`src/rtl/queue_pre_decode.sv`:
```
// Instruction byte queue with x86-style prefix collection and opcode pre-decode.
// Latency: a byte pushed in cycle N can be presented as op_valid in cycle N+2.
// Backpressure: push_ready drops when fewer than PUSH_BYTES slots are free; the op is held until op_ready.
//
// Ports:
//   clk, reset (sync, active-high), ce (clock enable), flush (discard everything)
//   push_valid/push_data/push_count/push_ready : byte producer side, byte 0 oldest
//   q_len                                      : current byte occupancy
//   op_valid/op_ready/decoded                  : presented instruction and its pre-decode record
//   seg_valid/seg, rep, lock                   : prefixes collected ahead of the presented opcode

package queue_pre_decode_pkg;
  typedef struct packed {
    logic [7:0] opcode;
    logic [7:0] modrm;      // zero when the opcode has no ModRM byte
    logic       has_modrm;
    logic [2:0] pre_size;   // total bytes of opcode + ModRM + displacement/immediate
  } pre_decode_t;
endpackage

module queue_pre_decode
  import queue_pre_decode_pkg::*;
#(
  parameter int DEPTH      = 8,
  parameter int PUSH_BYTES = 2
) (
  input  logic                            clk,
  input  logic                            reset,
  input  logic                            ce,
  input  logic                            flush,
  input  logic                            push_valid,
  input  logic [8*PUSH_BYTES-1:0]         push_data,
  input  logic [$clog2(PUSH_BYTES):0]     push_count,
  output logic                            push_ready,
  output logic [$clog2(DEPTH):0]          q_len,
  output logic                            op_valid,
  input  logic                            op_ready,
  output pre_decode_t                     decoded,
  output logic                            seg_valid,
  output logic [1:0]                      seg,
  output logic [1:0]                      rep,
  output logic                            lock
);

  localparam int PW = $clog2(DEPTH);
  localparam int LW = PW + 1;
  localparam int CW = $clog2(PUSH_BYTES) + 1;

  typedef enum logic {SCAN, HOLD} state_t;

  state_t          state;
  logic [PW-1:0]   head;
  logic [PW-1:0]   tail;
  logic [7:0]      mem [DEPTH];

  logic [7:0]      q0, q1;
  logic            is_seg, is_rep, is_lock;
  logic            do_push;
  logic [LW-1:0]   push_n, pop_n;
  pre_decode_t     dec;

  // Opcode length table. Only the opcode and ModRM bytes affect the length of
  // the 16-bit forms covered here; the immediate/displacement bytes don't.
  function automatic pre_decode_t decode_op(input logic [7:0] b0, input logic [7:0] b1);
    pre_decode_t d;
    d.opcode    = b0;
    d.modrm     = 8'h00;
    d.has_modrm = 1'b0;
    d.pre_size  = 3'd1;
    casez (b0)
      8'b00??_?0??: d.has_modrm = 1'b1;  // ALU r/m,reg forms
      8'b00??_?100: d.pre_size  = 3'd2;  // ALU AL,imm8
      8'b00??_?101: d.pre_size  = 3'd3;  // ALU AX,imm16
      8'b1000_10??: d.has_modrm = 1'b1;  // MOV r/m,reg forms
      8'b0111_????: d.pre_size  = 3'd2;  // Jcc rel8
      8'b1011_0???: d.pre_size  = 3'd2;  // MOV r8,imm8
      8'b1011_1???: d.pre_size  = 3'd3;  // MOV r16,imm16
      8'b1110_100?: d.pre_size  = 3'd3;  // CALL/JMP rel16
      8'hEB:        d.pre_size  = 3'd2;  // JMP rel8
      8'hCD:        d.pre_size  = 3'd2;  // INT imm8
      default:      d.pre_size  = 3'd1;
    endcase
    if (d.has_modrm) begin
      d.modrm = b1;
      case (b1[7:6])
        2'b01:   d.pre_size = 3'd3;
        2'b10:   d.pre_size = 3'd4;
        2'b00:   d.pre_size = (b1[2:0] == 3'b110) ? 3'd4 : 3'd2;  // direct address disp16
        default: d.pre_size = 3'd2;
      endcase
    end
    return d;
  endfunction

  always_comb begin
    // Bytes past the occupancy read as zero so a partial opcode never sees stale data.
    q0 = (q_len >= LW'(1)) ? mem[head] : 8'h00;
    q1 = (q_len >= LW'(2)) ? mem[head + PW'(1)] : 8'h00;

    is_seg  = (q0 == 8'h26) || (q0 == 8'h2E) || (q0 == 8'h36) || (q0 == 8'h3E);
    is_rep  = (q0 == 8'hF2) || (q0 == 8'hF3);
    is_lock = (q0 == 8'hF0);
    dec     = decode_op(q0, q1);

    push_ready = (LW'(DEPTH) - q_len) >= LW'(PUSH_BYTES);
    do_push    = push_valid && push_ready;
    push_n     = do_push ? LW'(push_count) : '0;

    pop_n = '0;
    if (state == SCAN) begin
      if (q_len != '0 && (is_seg || is_rep || is_lock)) pop_n = LW'(1);
    end else if (op_ready) begin
      pop_n = LW'(decoded.pre_size);
    end
  end

  assign op_valid = (state == HOLD);

  // Byte storage carries no reset; occupancy and pointers define what is valid.
  always_ff @(posedge clk) begin
    if (!reset && ce && !flush && do_push) begin
      for (int i = 0; i < PUSH_BYTES; i++) begin
        if (CW'(i) < push_count) mem[tail + PW'(i)] <= push_data[8*i +: 8];
      end
    end
  end

  always_ff @(posedge clk) begin
    if (reset) begin
      state     <= SCAN;
      head      <= '0;
      tail      <= '0;
      q_len     <= '0;
      decoded   <= '0;
      seg_valid <= 1'b0;
      seg       <= 2'd0;
      rep       <= 2'd0;
      lock      <= 1'b0;
    end else if (ce) begin
      if (flush) begin
        state     <= SCAN;
        head      <= '0;
        tail      <= '0;
        q_len     <= '0;
        decoded   <= '0;
        seg_valid <= 1'b0;
        seg       <= 2'd0;
        rep       <= 2'd0;
        lock      <= 1'b0;
      end else begin
        head  <= head + PW'(pop_n);
        tail  <= tail + PW'(push_n);
        q_len <= q_len + push_n - pop_n;
        case (state)
          SCAN: begin
            if (q_len != '0) begin
              if (is_seg) begin
                seg_valid <= 1'b1;
                seg       <= q0[4:3];         // 26/2E/36/3E -> ES/CS/SS/DS
              end else if (is_rep) begin
                rep <= {1'b1, q0[0]};         // F2 -> 2, F3 -> 3
              end else if (is_lock) begin
                lock <= 1'b1;
              end else if (q_len >= LW'(dec.pre_size)) begin
                decoded <= dec;
                state   <= HOLD;
              end
            end
          end
          HOLD: begin
            if (op_ready) begin
              seg_valid <= 1'b0;
              seg       <= 2'd0;
              rep       <= 2'd0;
              lock      <= 1'b0;
              state     <= SCAN;
            end
          end
          default: state <= SCAN;
        endcase
      end
    end
  end

endmodule
```
`config.mk`:
```
export PLATFORM = asap7
export DESIGN_NAME = queue_pre_decode
export DESIGN_NICKNAME = d
export VERILOG_FILES = /design/src/rtl/queue_pre_decode.sv
export SDC_FILE = /design/constraint.sdc
export NUM_CORES = 1
export LEC_CHECK = 0
export ABC_AREA = 1
export BUFFER_PORTS_ARGS = -buffer_cell BUFx2_ASAP7_75t_R
export CORE_UTILIZATION = 50
export CORNER = TC
export DETAILED_ROUTE_END_ITERATION = 8
export GPL_TIMING_DRIVEN = 0
export PLACE_DENSITY = 0.7
export SLEW_MARGIN = 20
export SYNTH_ARGS = -nofsm -noshare
export SYNTH_HDL_FRONTEND = slang
export SYNTH_SLANG_ARGS = --single-unit
```
`constraint.sdc`:
```
# times in ps, capacitances in fF
create_clock -name clk -period 1300 [get_ports clk]
set_input_delay 65 -clock clk [delete_from_list [all_inputs] [get_ports clk]]
set_output_delay 65 -clock clk [all_outputs]
set_load 0.5 [all_outputs]
```
Yosys cells after proc, flatten, opt, wreduce, memory -nomap -nowiden
Memories as Yosys holds them, arrays and structs flattened. A register that Yosys moved wholly into a read port is not among the register bits.
Index checks and enable logic that the tools add are counted.
{ "classes": {"n_bitwise": 1, "muxes": 59, "n_eq_ne": 30, "reduce_logical": 25, "order_cmp": 6, "add_sub_neg": 7} }
{ "ops": {"columns": ["op", "count"], "rows": [
  ["$mux W20", 7],
  ["$eq A8 B8 Y1 const B", 5],
  ["$eq A8 B6 Y1 const B", 4],
  ["$mux W1", 24],
  ["$mux W8", 3],
  ["$mux W3", 7],
  ["$mux W2", 9],
  ["$ne A3 B3 Y1 const B", 6],
  ["$pmux W2 S2", 3],
  ["$eq A5 B3 Y1 const B", 2],
  ["$eq A5 B5 Y1 const B", 2],
  ["$pmux W3 S3", 1],
  ["$ge A4 B2 Y1 const B", 2],
  ["$mux W4", 2],
  ["$ne A2 B2 Y1 const B", 4],
  ["$eq A7 B7 Y1 const B", 1],
  ["$reduce_and A7 Y1", 1],
  ["$add A3 B1 Y3 const B", 2],
  ["$eq A6 B6 Y1 const B", 1],
  ["$logic_or A1 B1 Y1", 6],
  ["$pmux W1 S2", 3],
  ["$reduce_and A6 Y1", 1],
  ["$logic_and A1 B1 Y1", 5],
  ["$reduce_and A5 Y1", 1],
  ["23 further kinds", 26]
]} }
{ "totals": {"word_cells": 141, "out_inout_bits": 32, "ram_bits": 64, "regBits": 37, "inputBits": 24, "mem_count": 1} }
{ "memory_table": {"columns": ["name", "depth", "width", "rd", "rd_clocked_by_memory_dff", "write_ports", "line", "source"], "rows": [
  ["mem", 8, 8, 2, 1, 2, "54", "logic [7:0] mem [DEPTH];"]
]} }

Longest topological paths before layout
Gate-level depths: netlist of the first run.
{ "logic_depth": {"ltp_word": 15, "mapped_depth": 22, "mapped_depth_nobuf": 20} }

Least setup slack after synthesis of the first run
Ideal clock, no wire load.
{ "synth_timing": {"path_type": "register -> register", "startpoint": "register q_len[1]", "endpoint": "register q_len[3]", "arrival_time_ps": 552.0, "n_path_buf": 1, "path_stages_with_launch": 19, "period_less_slack_ps": 558.3, "path_slack_ps": 741.7, "setup_ps": 6.3, "t_required_ps": 1293.7, "path_cell_list": "DFFHQNx1 -> AND4x1 -> BUFx3 -> AOI21x1 -> NAND2x2 -> NOR2x1 -> NAND2x1 -> NOR2x1 -> AO21x1 -> NAND2x1 -> OA21x2 -> XNOR2x2 -> NAND2x1 -> INVx1 -> FAx1 -> FAx1 -> XNOR2x2 -> OR3x1 -> AO32x1"} }
{ "synth_via": {"elab_chain_cells": 13, "elab_cells_between_ends": 26, "classes_between": "add/sub: 3; order compare: 2; eq/ne: 7; mux: 5; reduce/logical: 9"} }
{ "synth_lines": {"columns": ["element", "line", "source"], "rows": [
  ["from (decl)", "35", "output logic [$clog2(DEPTH):0] q_len,"],
  ["from (signal assigned)", "153", "q_len <= q_len + push_n - pop_n;"],
  ["branches (longest 11 deep; another with $sub A4 B4 Y4)", null, null],
  ["$sub A4 B4 Y4 (*)", "153", null],
  ["$mux W4 (*)", "140", "if (flush) begin"]
]} }
Every way passes the cells marked *.
A chain may end at the register's enable or synchronous reset.

==> results by stage, run 1 <==
Synth:
- The mapped netlist covers 116 um^2.
- The most common cell in the synthesized netlist is NAND2x1.
- The most common flop cell mapped by yosys is DFFHQNx1.
- The synthesis warning total is 1.
- In this run, distinct cell masters in the synthesized netlist total 35.
- After synthesis the netlist holds a flip-flop and latch count of 104.
- The proportion of synthesized chip area in sequential cells is 26.0%.
- In this run the mean area of a mapped cell was 0.111 um^2.
- The async set-reset flop share out of synthesis is 0%.
- The top-area cell type share of the netlist area is 26.0%.
- In the post-synthesis netlist, the biggest area contributors are DFFHQNx1, NAND2x1, NOR2x1.
- Counting instances in the post-synthesis netlist gives the leading cell types as NAND2x1, NOR2x1, INVx1.
- The number of nets handed over by synthesis was 1074.
- The biggest area contributor in the post-synthesis netlist is DFFHQNx1.
- The synthesized instance count is 1045.

Power and ir drop:
- The switching part of the total power is 34.7%.
- Power spread over the standard cell area amounts to 1890 nW/um^2.
- The worst-case IR drop observed on VDD is 0.693 mV.
- Of the total power, combinational logic draws 30.1%.
- The internal portion of the total power is 154 uW.
- The analysis attributes to cell leakage a power of 0.117 uW.
- The share of total power dissipated in the clock network is 22.3%.
- Of the total power, registers draw 47.6%.
- The switching power is 81.8 uW.

Finish:
- The relative area change from synthesis to final layout is 7.22%.
- For this run, the number of standard cells in the final layout without fillers is 1218.
- The post-route netlist has 22.1% of its cells at a drive strength greater than 1.
- The count of nets after finishing is 1130.
- The antenna diode count is 0.
- The final-layout fill cell count is 1301.
- The utilization of the core after routing is 54.2%.
- The multi-input combinational cells in the finished layout cover a total of 73.9 um^2.
- The sequential cell area is 30.3 um^2.

Worst setup path:
- For the worst setup path, the data arrival time is 679 ps.
- The critical path data required time is 1368 ps.
- The startpoint class of the critical path is a register.
- The critical setup path kind is register to register.
- The worst-path maximum fanout is 10.
- The nature of the critical path endpoint is a register.

Clock tree:
- Post-CTS timing repair inserted 0 buffers for setup.
- The H-tree generated during clock tree synthesis spans 3 levels.
- TritonCTS built the clock tree.
- The TritonCTS buffer count is 9.
- The maximum clock insertion buffer count is 2.
- The clock root buffer is BUFx4.
- The number of gates resized after CTS was 0.
- The CTS clock-pin slew for the worst setup and hold paths is 32 ps.
- The insertion delay of the later-clocked pin in the worst-skew pair is 71 ps.
- After clock tree synthesis, the flow added hold-fix buffers numbering 0.
- CTS saw 104 sinks.

STA:
- The number of endpoints failing setup at the final stage is 0.
- Setup repair after global routing left no endpoint under its margin.
- Hold timing on the final database bottoms out at a slack of 16.3 ps.
- For the pin with the worst max-slew slack, the measured transition is 90.2 ps.
- The portion of the clock cycle consumed by the worst path in the final layout is 47.0%.
- The final total negative setup slack is 0 ps.
- The count of final hold-check violations came to 0.
- The worst slew margin relative to its limit is 71.8%.
- Derived from the worst setup path, the maximum achievable clock frequency is 1640 MHz.
- The max-slew violation total from the final report is 0.
- The final period demand of the worst path is 611 ps.
- For the final database, setup skew stands at 5.79 ps.

Detailed routing:
- The first routing iteration left 112 violations.
- The final antenna-violating net count is 0.
- The detailed-routed wire length on M4 is 206 um.
- After detailed routing, the average wire length per cell comes to 2.17 um.
- In the final routing, the length of wire on M2 measures 1090 um.
- The DRC violations left is 0.
- After detailed routing, the M3 layer carries 1320 um of wire.
- After detailed routing, the number of vias per cell comes to 6.97.
- The number of vias after detailed routing is 8487.
- Wires add up to 2650 um.
- The pre-antenna-repair detailed-routing pass consisted of 4 iterations.

Hold path:
- In this run the worst hold path is classified as input port to register.

Global routing:
- The residual overflow from global routing is 0.
- Global routing used 10.8% of the available tracks.
- The pin count of the biggest net entering global routing is 18.
- The first global-routing pass estimated 4020 um of wire.
- The number of global-route vias before repair is 7445.

Placed design:
- During placement, the flow inserted port buffers numbering 45.
- The detailed-placement wirelength estimate is 2120 um.
- The routability congestion estimate from global placement is 0.584.
- The post-placement cell count is 1202.

Die:
- The vertical die dimension is 17.3 um.
- The total area inside the core boundary comes to 230 um^2.
- The effective utilization at floorplan is 50.6%.
- The floorplan has 56 rows.
- The die covers 298 um^2.
- The horizontal die dimension is 17.3 um.
- In this run the count of I/O pins placed on the die edge is 56.

Job:
- The number of maximum-capacitance violations is 0.

Status:
- The run finished with clean final reports.
[cell families after synthesis]
kind of cell | count (synthesis) | share of synthesized area (%)
simple gates | 393 | 31.1
compound gates | 334 | 30.7
buf+inv | 203 | 10.5
flops | 104 | 26.0
xor+xnor | 6 | 0.826
fa+ha+maj | 5 | 0.876
[worst paths after layout]
| kind | from | to | slack [ps] | cells past startpoint |
|---|---|---|---|---|
| min | reset | decoded[12]$_SDFFE_PP0P_ | 16 | 2 |
| max reg2reg | register | q_len[3]$_SDFFE_PP0P_ | 689 | 21 |
| min reg2reg | decoded[10]$_SDFFE_PP0P_ | decoded[10]$_SDFFE_PP0P_ | 68 | 3 |
| max | register | q_len[3]$_SDFFE_PP0P_ | 689 | 21 |
[metrics by stage]
step                worst slack (ps)  instance area [um^2]  power, uW
floorplan                        742                   116        177
global placement                 700                   123        186
detailed placement               694                   123        187
CTS                              692                   125        236
global route                     669                   125        242
finish                           689                   125        235
[metal layers]
| metal | global-route usage (%) | up-vias |
|---|---|---|
| M1 | - | 3473 |
| M2 | 25.9 | 4580 |
| M3 | 22.2 | 394 |
| M4 | 2.71 | 38 |
| M5 | 1.46 | 2 |
| M6 | 0 | 0 |
| M7 | 0 | - |
[flip-flops by register name, indices dropped and copies added, names as in the netlist, named ones only]
register / flops
decoded: 20
head: 3
lock: 1
mem: 64
op_valid: 1
q_len: 4
rep: 2
seg: 2
seg_valid: 1
tail: 3
[worst max-delay path, cell delays in order (launching register included)]
cell and delay, ps:
DFFHQNx1 64, BUFx12f 27, INVx8 14, BUFx12f 21, NOR2x1 12, OAI21x1 19
AOI21x1 24, NAND2x2 26, NOR2x1 32, NAND2x1 27, NOR2x1 23, AO21x1 36
NAND2x1 16, OA21x2 34, XNOR2x2 40, NAND2x1 13, INVx1 15, FAx1 33
FAx1 28, XNOR2x2 34, OR3x1 29, AO32x1 29
[final cells by class]
| cell class | instances | share of cell area (%) |
|---|---|---|
| plain buffers | 60 | 4.55 |
| clock buffers | 11 | 0.957 |
| clock inverters | 5 | 0.537 |
| inverters | 143 | 5.21 |
| multi-input cells | 738 | 59.2 |
| flip-flops and latches | 104 | 24.3 |
| well taps | 112 | 2.62 |
| repair buffers | 45 | 2.63 |
[power by group through the flow]
stage | clock (uW) | sequential [uW] | combinational, uW
final | 52.5 | 112 | 70.9
after detailed placement | 0 | 116 | 70.6
after CTS | 53.0 | 112 | 70.7
after global placement | 0 | 116 | 70.2
after global routing | 55.8 | 112 | 74.3
after floorplan | 0 | 115 | 61.4
[layout by cell type (no fill, tap or decap), types with 2 or more instances in the layout]
cell,n
AND2x2,19
AND2x4,2
AND3x1,24
AND4x1,2
AO21x1,94
AO22x1,11
AO32x1,8
AOI21x1,80
AOI22x1,14
BUFx12f,2
BUFx2,78
BUFx3,13
BUFx4,9
BUFx4f,7
BUFx6f,6
DFFHQNx1,104
FAx1,5
INVx1,135
INVx2,5
INVx3,3
INVx5,2
NAND2x1,166
NAND2x2,5
NAND3x1,9
NOR2x1,138
NOR2x2,6
NOR3x1,5
OA211x2,3
OA21x2,72
OAI21x1,51
OR2x2,2
OR3x1,15
XNOR2x2,2
XOR2x2,4
(Power assumes the default switching activity.)
==> inputs of run 2 (changes only) <==
- PLACE_DENSITY: 0.7 -> 0.72
- clock period: 1300 -> 535 ps (I/O delays scaled with it)
==> results by stage, run 2 (synthesized netlist as in run 1, its figures left out) <==
Finish:
- The largest registers in the layout are mem: 64 flops, decoded: 20 flops, q_len: 4 flops.
- The antenna diode count came to 0 (unchanged).
- The final instance count without filler cells is 1251 (+2.7%).
- The fraction of layout cells with a size suffix above 1 is 25.3% (+3.2 points).
- The final-layout fill cell count came to 1314 (+1.0%).
- The library cell used most frequently in the layout, excluding fill and tap cells, is NAND2x1.
- The count of nets after finishing was 1163 (+2.9%).
- More flip-flops sit in one register than any other, and that register is mem.
- In the layout the commonest cells are NAND2x1, NOR2x1, INVx1.
- The flip-flop count of the largest register after layout was 64 (unchanged).
- Relative to the synthesized area, the layout overhead comes to 10.6%.

Clock tree:
- The number of H-tree levels is 3 (unchanged).
- The maximum clock insertion buffer count came to 2 (unchanged).
- The insertion delay of the later-clocked pin in the worst-skew pair was 69 ps (about the same).
- The TritonCTS buffer count is 9 (unchanged).
- TritonCTS built the clock tree.
- The clock root buffer is BUFx4.
- The clock sink total is 104 (unchanged).
- The CTS clock-pin slew for the worst setup and hold paths is 30 ps (-2 ps).

STA:
- The worst slew margin relative to its limit was 71.5% (-0.35 points).
- The count of final hold-check violations came to 0 (unchanged).
- The max-slew violation total from the final report is 0 (unchanged).
- The maximum operating frequency is 1820 MHz (+11%).
- The least setup slack across all paths after layout came to -15.6 ps (-705 ps).
- Setup repair after global routing could not meet its margin everywhere.
- The final period demand of the worst path came to 551 ps (-60.3 ps).
- The portion of the clock cycle consumed by the worst path in the final layout is 103% (+56 points).
- The worst-case hold slack is 5.36 ps (-10.9 ps).
- The worst clock skew is 6.27 ps (+0.480 ps).
- The final total negative setup slack is -15.6 ps (-15.6 ps).
- The number of endpoints failing setup at the final stage is 1 (+1).
- The slew at the pin closest to its max-slew limit is 91.3 ps (+1.12 ps).

Die:
- The core area is 230 um^2 (unchanged).
- The I/O pin count is 56 (unchanged).
- The vertical die dimension came to 17.3 um (unchanged).
- The horizontal die dimension is 17.3 um (unchanged).
- The effective utilization at floorplan is 50.6% (unchanged).
- The area enclosed by the die boundary came to 298 um^2 (unchanged).
- The cell row count came to 56 (unchanged).

Detailed routing:
- The DRC violations left is 0 (unchanged).
- The final antenna-violating net count is 0 (unchanged).
- The number of iterations in the first detailed-routing pass was 4 (unchanged).
- The mean number of vias per cell came to 6.98 (+0.18%).
- The aggregate routed wire length is 2670 um (+0.68%).
- The number of violations reported at the end of detailed-routing iteration 0 came to 125 (+12%).
- The number of vias after detailed routing is 8733 (+2.9%).
- The per-cell routed wire length is 2.13 um (-2.0%).

Global routing:
- The pin count of the biggest net entering global routing was 17 (-1).
- The residual overflow from global routing is 0 (unchanged).
- The number of global-route vias before repair was 7559 (+1.5%).
- The total routing usage reported by global routing is 10.9% (+0.13 points).
- The global-route wire length before repair came to 4090 um (+1.8%).

Worst setup path:
- The largest individual stage delay along the critical path comes from the cell DFFHQNx1.
- Counting stages on the worst path, the most repeated cell is NAND2x1.
- The critical path data required time is 600 ps (-768 ps).
- The worst-path maximum fanout is 8 (-2).
- Traced cell by cell, the critical path runs through BUFx12 > INVx8 > BUFx12f > NOR2x2 > OAI21x1 > NAND3x1 > NAND2x1 > NOR2x1 > NAND2x1 > NOR2x1 > AO21x2 > NAND2x1 > OA21x2 > XNOR2x2 > NAND2x1 > INVx1 > FAx1 > FAx1 > XNOR2x2 > OR3x1 > AO32x1.
- The delay of the slowest cell on the worst path is 56 ps (-8 ps).
- STA classifies the critical path endpoint as a register.
- The worst setup path is launched from a register.
- The critical path is of the register to register type.
- The arrival time of data at the critical path endpoint is 616 ps (-63 ps).

Power and ir drop:
- The maximum ir drop on the vdd rail was 1.67 mV (+140%).
- The relative contribution of sequential cells to total power is 45.5% (-2.1 points).
- The power density over cell area is 4640 nW/um^2 (+150%).
- The design internal power is 401 uW (+160%).
- The static power due to leakage is 0.126 uW (+7.5%).
- The clock power share is 24.0% (+1.7 points).
- The total power is 598 uW (+150%).
- The switching power is 198 uW (+140%).
- The switching part of the total power is 33.0% (-1.7 points).
- The share of total power in combinational logic came to 30.5% (+0.4 points).

Placed design:
- The detailed-placement wirelength estimate is 2100 um (-0.92%).
- The count of buffers inserted at the top-level ports was 45 (unchanged).
- The routability congestion estimate from global placement is 0.597 (+2.1%).
- The worst slack at placement is -54.6 ps (-749 ps).
- The post-placement cell count is 1202 (unchanged).

Hold path:
- The tightest min-delay check is of the input port to register type.

Status:
- The flow ran to the end, but the final reports show violations.
- The final reports fail on setup timing.

Job:
- The number of maximum-capacitance violations was 0 (unchanged).
-- run 2: cell count changes in the layout (fill, tap and decap cells not counted), moves of 2 or more --
cell	before	now
BUFx6f	6	10
INVx5	2	0
BUFx10	1	4
BUFx4f	7	9
NOR2x2	6	9
NAND2x1	166	161
BUFx3	13	38
NAND2x2	5	10
NOR2x1	138	135
-- run 2: cell type report --
class | count | area [um^2] | share of cell area, %
Tap cell | 112 | 3.27 | 2.54
Buffer | 60 | 5.90 | 4.58
Multi-Input combinational cell | 738 | 74.4 | 57.8
Clock inverter | 2 | 0.190 | 0.147
Clock buffer | 14 | 1.81 | 1.40
Sequential cell | 104 | 30.3 | 23.6
Timing Repair Buffer | 78 | 6.37 | 4.95
Inverter | 143 | 6.53 | 5.07
-- run 2: worst paths after layout --
check / to / slack [ps] / startpoint / cells past startpoint
max: q_len[3]$_SDFFE_PP0P_ / -16 / register / 21
max reg2reg: q_len[3]$_SDFFE_PP0P_ / -16 / register / 21
min reg2reg: decoded[13]$_SDFFE_PP0P_ / 68 / decoded[13]$_SDFFE_PP0P_ / 3
min: q_len[3]$_SDFFE_PP0P_ / 5 / ce / 3
-- run 2: metal layers --
layer  vias to the layer above  routed length (um)  track usage (%)
M1                        3540                   -                -
M4                          46                 238             2.42
M2                        4672                1050             26.3
M7                           -                   0                0
M3                         475                1340             22.6
M5                           0                  35             1.55
M6                           0                   0                0
-- run 2: power groups by stage --
stage	clock network, uW	registers, uW	logic (uW)
global placement	0	282	171
floorplan	0	280	150
finish	143	272	183
detailed placement	0	282	172
CTS	145	272	179
global route	151	273	191
-- run 2: timing repair --
item / CTS / global route
endpoints found under the hold margin: 2 / 0
cloned: 1 / 0
setup buffers: 19 / 11
endpoints found under the setup margin: 3 / 2
pin swaps: 20 / 17
resized for setup: 9 / 5
hold buffers: 2 / 0
-- run 2: stage by stage --
stage | utilization, % | cell area, um^2
after floorplan | - | 117
after global placement | 53.5 | 123
after detailed placement | 53.5 | 123
after CTS | 55.4 | 128
after global routing | 56.0 | 129
final | 56.0 | 129
-- run 2: critical path: cells and delay by family, from the launching register on --
family          cells  cell delay [ps]
simple gates        9              159
compound gates      4              109
buf+inv             4               82
xor+xnor            2               71
fa+ha+maj           2               61
flops               1               56
==> inputs of run 3 (changes only) <==
- CTS_BUF_LIST: default -> BUFx8_ASAP7_75t_R
- PLACE_DENSITY: 0.72 -> 0.7
- clock period: 535 -> 620 ps (I/O delays scaled with it)
==> results by stage, run 3 (synthesized netlist as in run 1, its figures left out) <==
Status:
- The flow ran to the end, and the final reports show no timing, DRC or antenna violations.

Detailed routing:
- The number of violations reported at the end of detailed-routing iteration 0 is 103 (-18%).
- The wire length on M2 is 1100 um (+5.0%).
- The length of routed M3 wiring is 1330 um (-0.82%).
- The per-cell routed wire length is 2.17 um (+2.0%).
- The mean number of vias per cell is 7.03 (+0.72%).
- The final antenna-violating net count is 0 (unchanged).
- The detailed-routed wire length on M4 is 185 um (-22%).
- The DRC violations left came to 0 (unchanged).
- The number of vias after detailed routing is 8592 (-1.6%).
- The aggregate routed wire length came to 2660 um (-0.34%).
- The number of iterations in the first detailed-routing pass was 4 (unchanged).

Worst setup path:
- Following the worst setup path forward leads to its endpoint at q_len[3]$_SDFFE_PP0P_.
- STA classifies the critical path endpoint as a register.
- The capture instance of the worst register-to-register path is q_len[3]$_SDFFE_PP0P_.
- The worst-path maximum fanout came to 10 (+2).
- The arrival time of data at the critical path endpoint is 657 ps (+41 ps).
- The critical path is of the register to register type.
- The critical path data required time is 676 ps (+75 ps).
- The worst setup path is launched from a register.
- The depth of the most critical reg-to-reg path is 20 (-4.8%).
- The register-to-register setup slack is 19 ps (+34 ps).

STA:
- The max-slew violation total from the final report is 0 (unchanged).
- The slew at the pin closest to its max-slew limit is 91.4 ps (+0.0878 ps).
- Setup repair after global routing left no endpoint under its margin.
- The least setup slack across all paths after layout was 18.6 ps (+34.2 ps).
- The worst clock skew is 4.18 ps (-2.09 ps).
- The final total negative setup slack is 0 ps (+15.6 ps).
- The worst-case hold slack is 13.4 ps (+8.02 ps).
- The portion of the clock cycle consumed by the worst path in the final layout came to 97.0% (-5.9 points).
- The count of final hold-check violations is 0 (unchanged).
- The worst slew margin relative to its limit was 71.4% (about the same).
- The maximum operating frequency was 1660 MHz (-8.5%).
- The final period demand of the worst path came to 601 ps (+50.8 ps).
- The number of endpoints failing setup at the final stage came to 0 (-1).

Placed design:
- The count of buffers inserted at the top-level ports came to 45 (unchanged).
- The detailed-placement wirelength estimate is 2120 um (+0.93%).
- The routability congestion estimate from global placement is 0.584 (-2.1%).
- The worst slack at placement is 14.4 ps (+69.0 ps).

Finish:
- The antenna diode count was 0 (unchanged).
- The most frequent standard cell in the layout excluding fill and tap cells is NAND2x1.
- The top cell types in the final layout, fill and taps aside, are NAND2x1, NOR2x1, INVx1.
- The flip-flop count of the largest register after layout is 64 (unchanged).
- The fraction of layout cells with a size suffix above 1 is 22.5% (-2.8 points).
- The largest registers in the layout are mem: 64 flops, decoded: 20 flops, q_len: 4 flops.
- The count of nets after finishing is 1134 (-2.5%).
- Compared with the post-synthesis result, the final layout area differs by 8.04%.
- Ranked by flip-flop count, first place goes to mem.

Clock tree:
- The CTS clock-pin slew for the worst setup and hold paths is 21 ps (-9 ps).
- The cell sitting at the root of the clock tree is a BUFx8.
- The number of H-tree levels came to 3 (unchanged).
- The maximum clock insertion buffer count is 2 (unchanged).
- The clock sink total came to 104 (unchanged).
- The insertion delay of the later-clocked pin in the worst-skew pair is 58 ps (-12 ps).
- The TritonCTS buffer count was 9 (unchanged).
- TritonCTS built the clock tree.

Job:
- The number of maximum-capacitance violations came to 0 (unchanged).

Global routing:
- The pin count of the biggest net entering global routing came to 18 (+1).
- The total routing usage reported by global routing is 10.8% (-0.16 points).
- The residual overflow from global routing was 0 (unchanged).
- The global-route wire length before repair was 4020 um (-1.8%).
- The number of global-route vias before repair is 7443 (-1.5%).

Die:
- The cell row count is 56 (unchanged).
- The area enclosed by the die boundary is 298 um^2 (unchanged).
- The horizontal die dimension is 17.3 um (unchanged).
- The I/O pin count was 56 (unchanged).
- The vertical die dimension is 17.3 um (unchanged).
- The effective utilization at floorplan was 50.6% (unchanged).
- The core area is 230 um^2 (unchanged).

Power and ir drop:
- The power density over cell area came to 4090 nW/um^2 (-12%).
- The static power due to leakage was 0.119 uW (-5.8%).
- The maximum ir drop on the vdd rail is 1.54 mV (-7.3%).

Hold path:
- The classification of the worst-slack hold path is input port to register.
[run 3: changes by cell type in the layout (fill, tap and decap cells not counted), sizes merged]
cell and change:
BUF -34, CKINVDC +1, INV +4
[run 3: through the flow]
step           cells  utilization [%]  area [um^2]  power, uW
5_1_grt         1222             54.6          126        529
4_1_cts         1219             54.5          125        513
3_5_place_dp    1202             53.4          123        392
6_report        1222             54.6          126        515
3_3_place_gp    1202             53.4          123        391
2_1_floorplan   1045                -          116        370
[run 3: how the worst min path moves through the flow]
stage	cells after the start	slack [ps]	from	to
after detailed placement	2	61	reset	decoded[13]$_SDFFE_PP0P_
after CTS	3	12	reset	decoded[12]$_SDFFE_PP0P_
final	3	13	reset	decoded[12]$_SDFFE_PP0P_
after floorplan	2	55	reset	decoded[12]$_SDFFE_PP0P_
after global placement	2	60	reset	decoded[12]$_SDFFE_PP0P_
after global routing	3	13	reset	decoded[13]$_SDFFE_PP0P_
[run 3: per-layer routing]
| metal | up-vias | part of all wire, % | track usage (%) |
|---|---|---|---|
| M3 | 381 | 50 | 22.2 |
| M6 | 0 | 0 | 0 |
| M5 | 0 | 1.4 | 1.74 |
| M4 | 49 | 7.0 | 2.32 |
| M1 | 3481 | - | - |
| M7 | - | 0 | 0 |
| M2 | 4681 | 41 | 25.8 |
[run 3: what timing repair did]
item / 4_1_cts / 5_1_grt
endpoints found under the setup margin: 0 / 1
setup buffers: 0 / 3
hold endpoints to repair: 2 / 0
gates resized for setup: 0 / 3
hold buffers: 1 / 0
[run 3: cell type report]
cell class,count,area [um^2]
clock buffers,9,1.57
clock inverters,7,0.773
plain buffers,60,5.69
fillers,1290,104
well taps,112,3.27
flip-flops and latches,104,30.3
multi-input cells,738,74.1
inverters,143,6.50
repair buffers,49,3.62
[run 3: power breakdown]
group	total (uW)	switching, uW	leakage (uW)	internal (uW)
sequential	236	13.5	0.0229	222
combinational	151	88.1	0.0929	62.8
clock	128	73.1	0.00278	54.8
total	515	175	0.119	340
[run 3: critical path: stages (launching register included)]
cell,delay (ps)
DFFHQNx1,69
INVx3,30
BUFx3,43
AOI21x1,17
AOI21x1,15
NAND2x1,18
NAND2x2,29
NOR2x2,24
NAND2x1,17
NOR2x1,21
AO21x1,37
NAND2x1,15
OA21x2,34
XNOR2x2,40
NAND2x1,13
INVx1,15
FAx1,32
FAx1,28
XNOR2x2,34
OR3x1,29
AO32x1,29
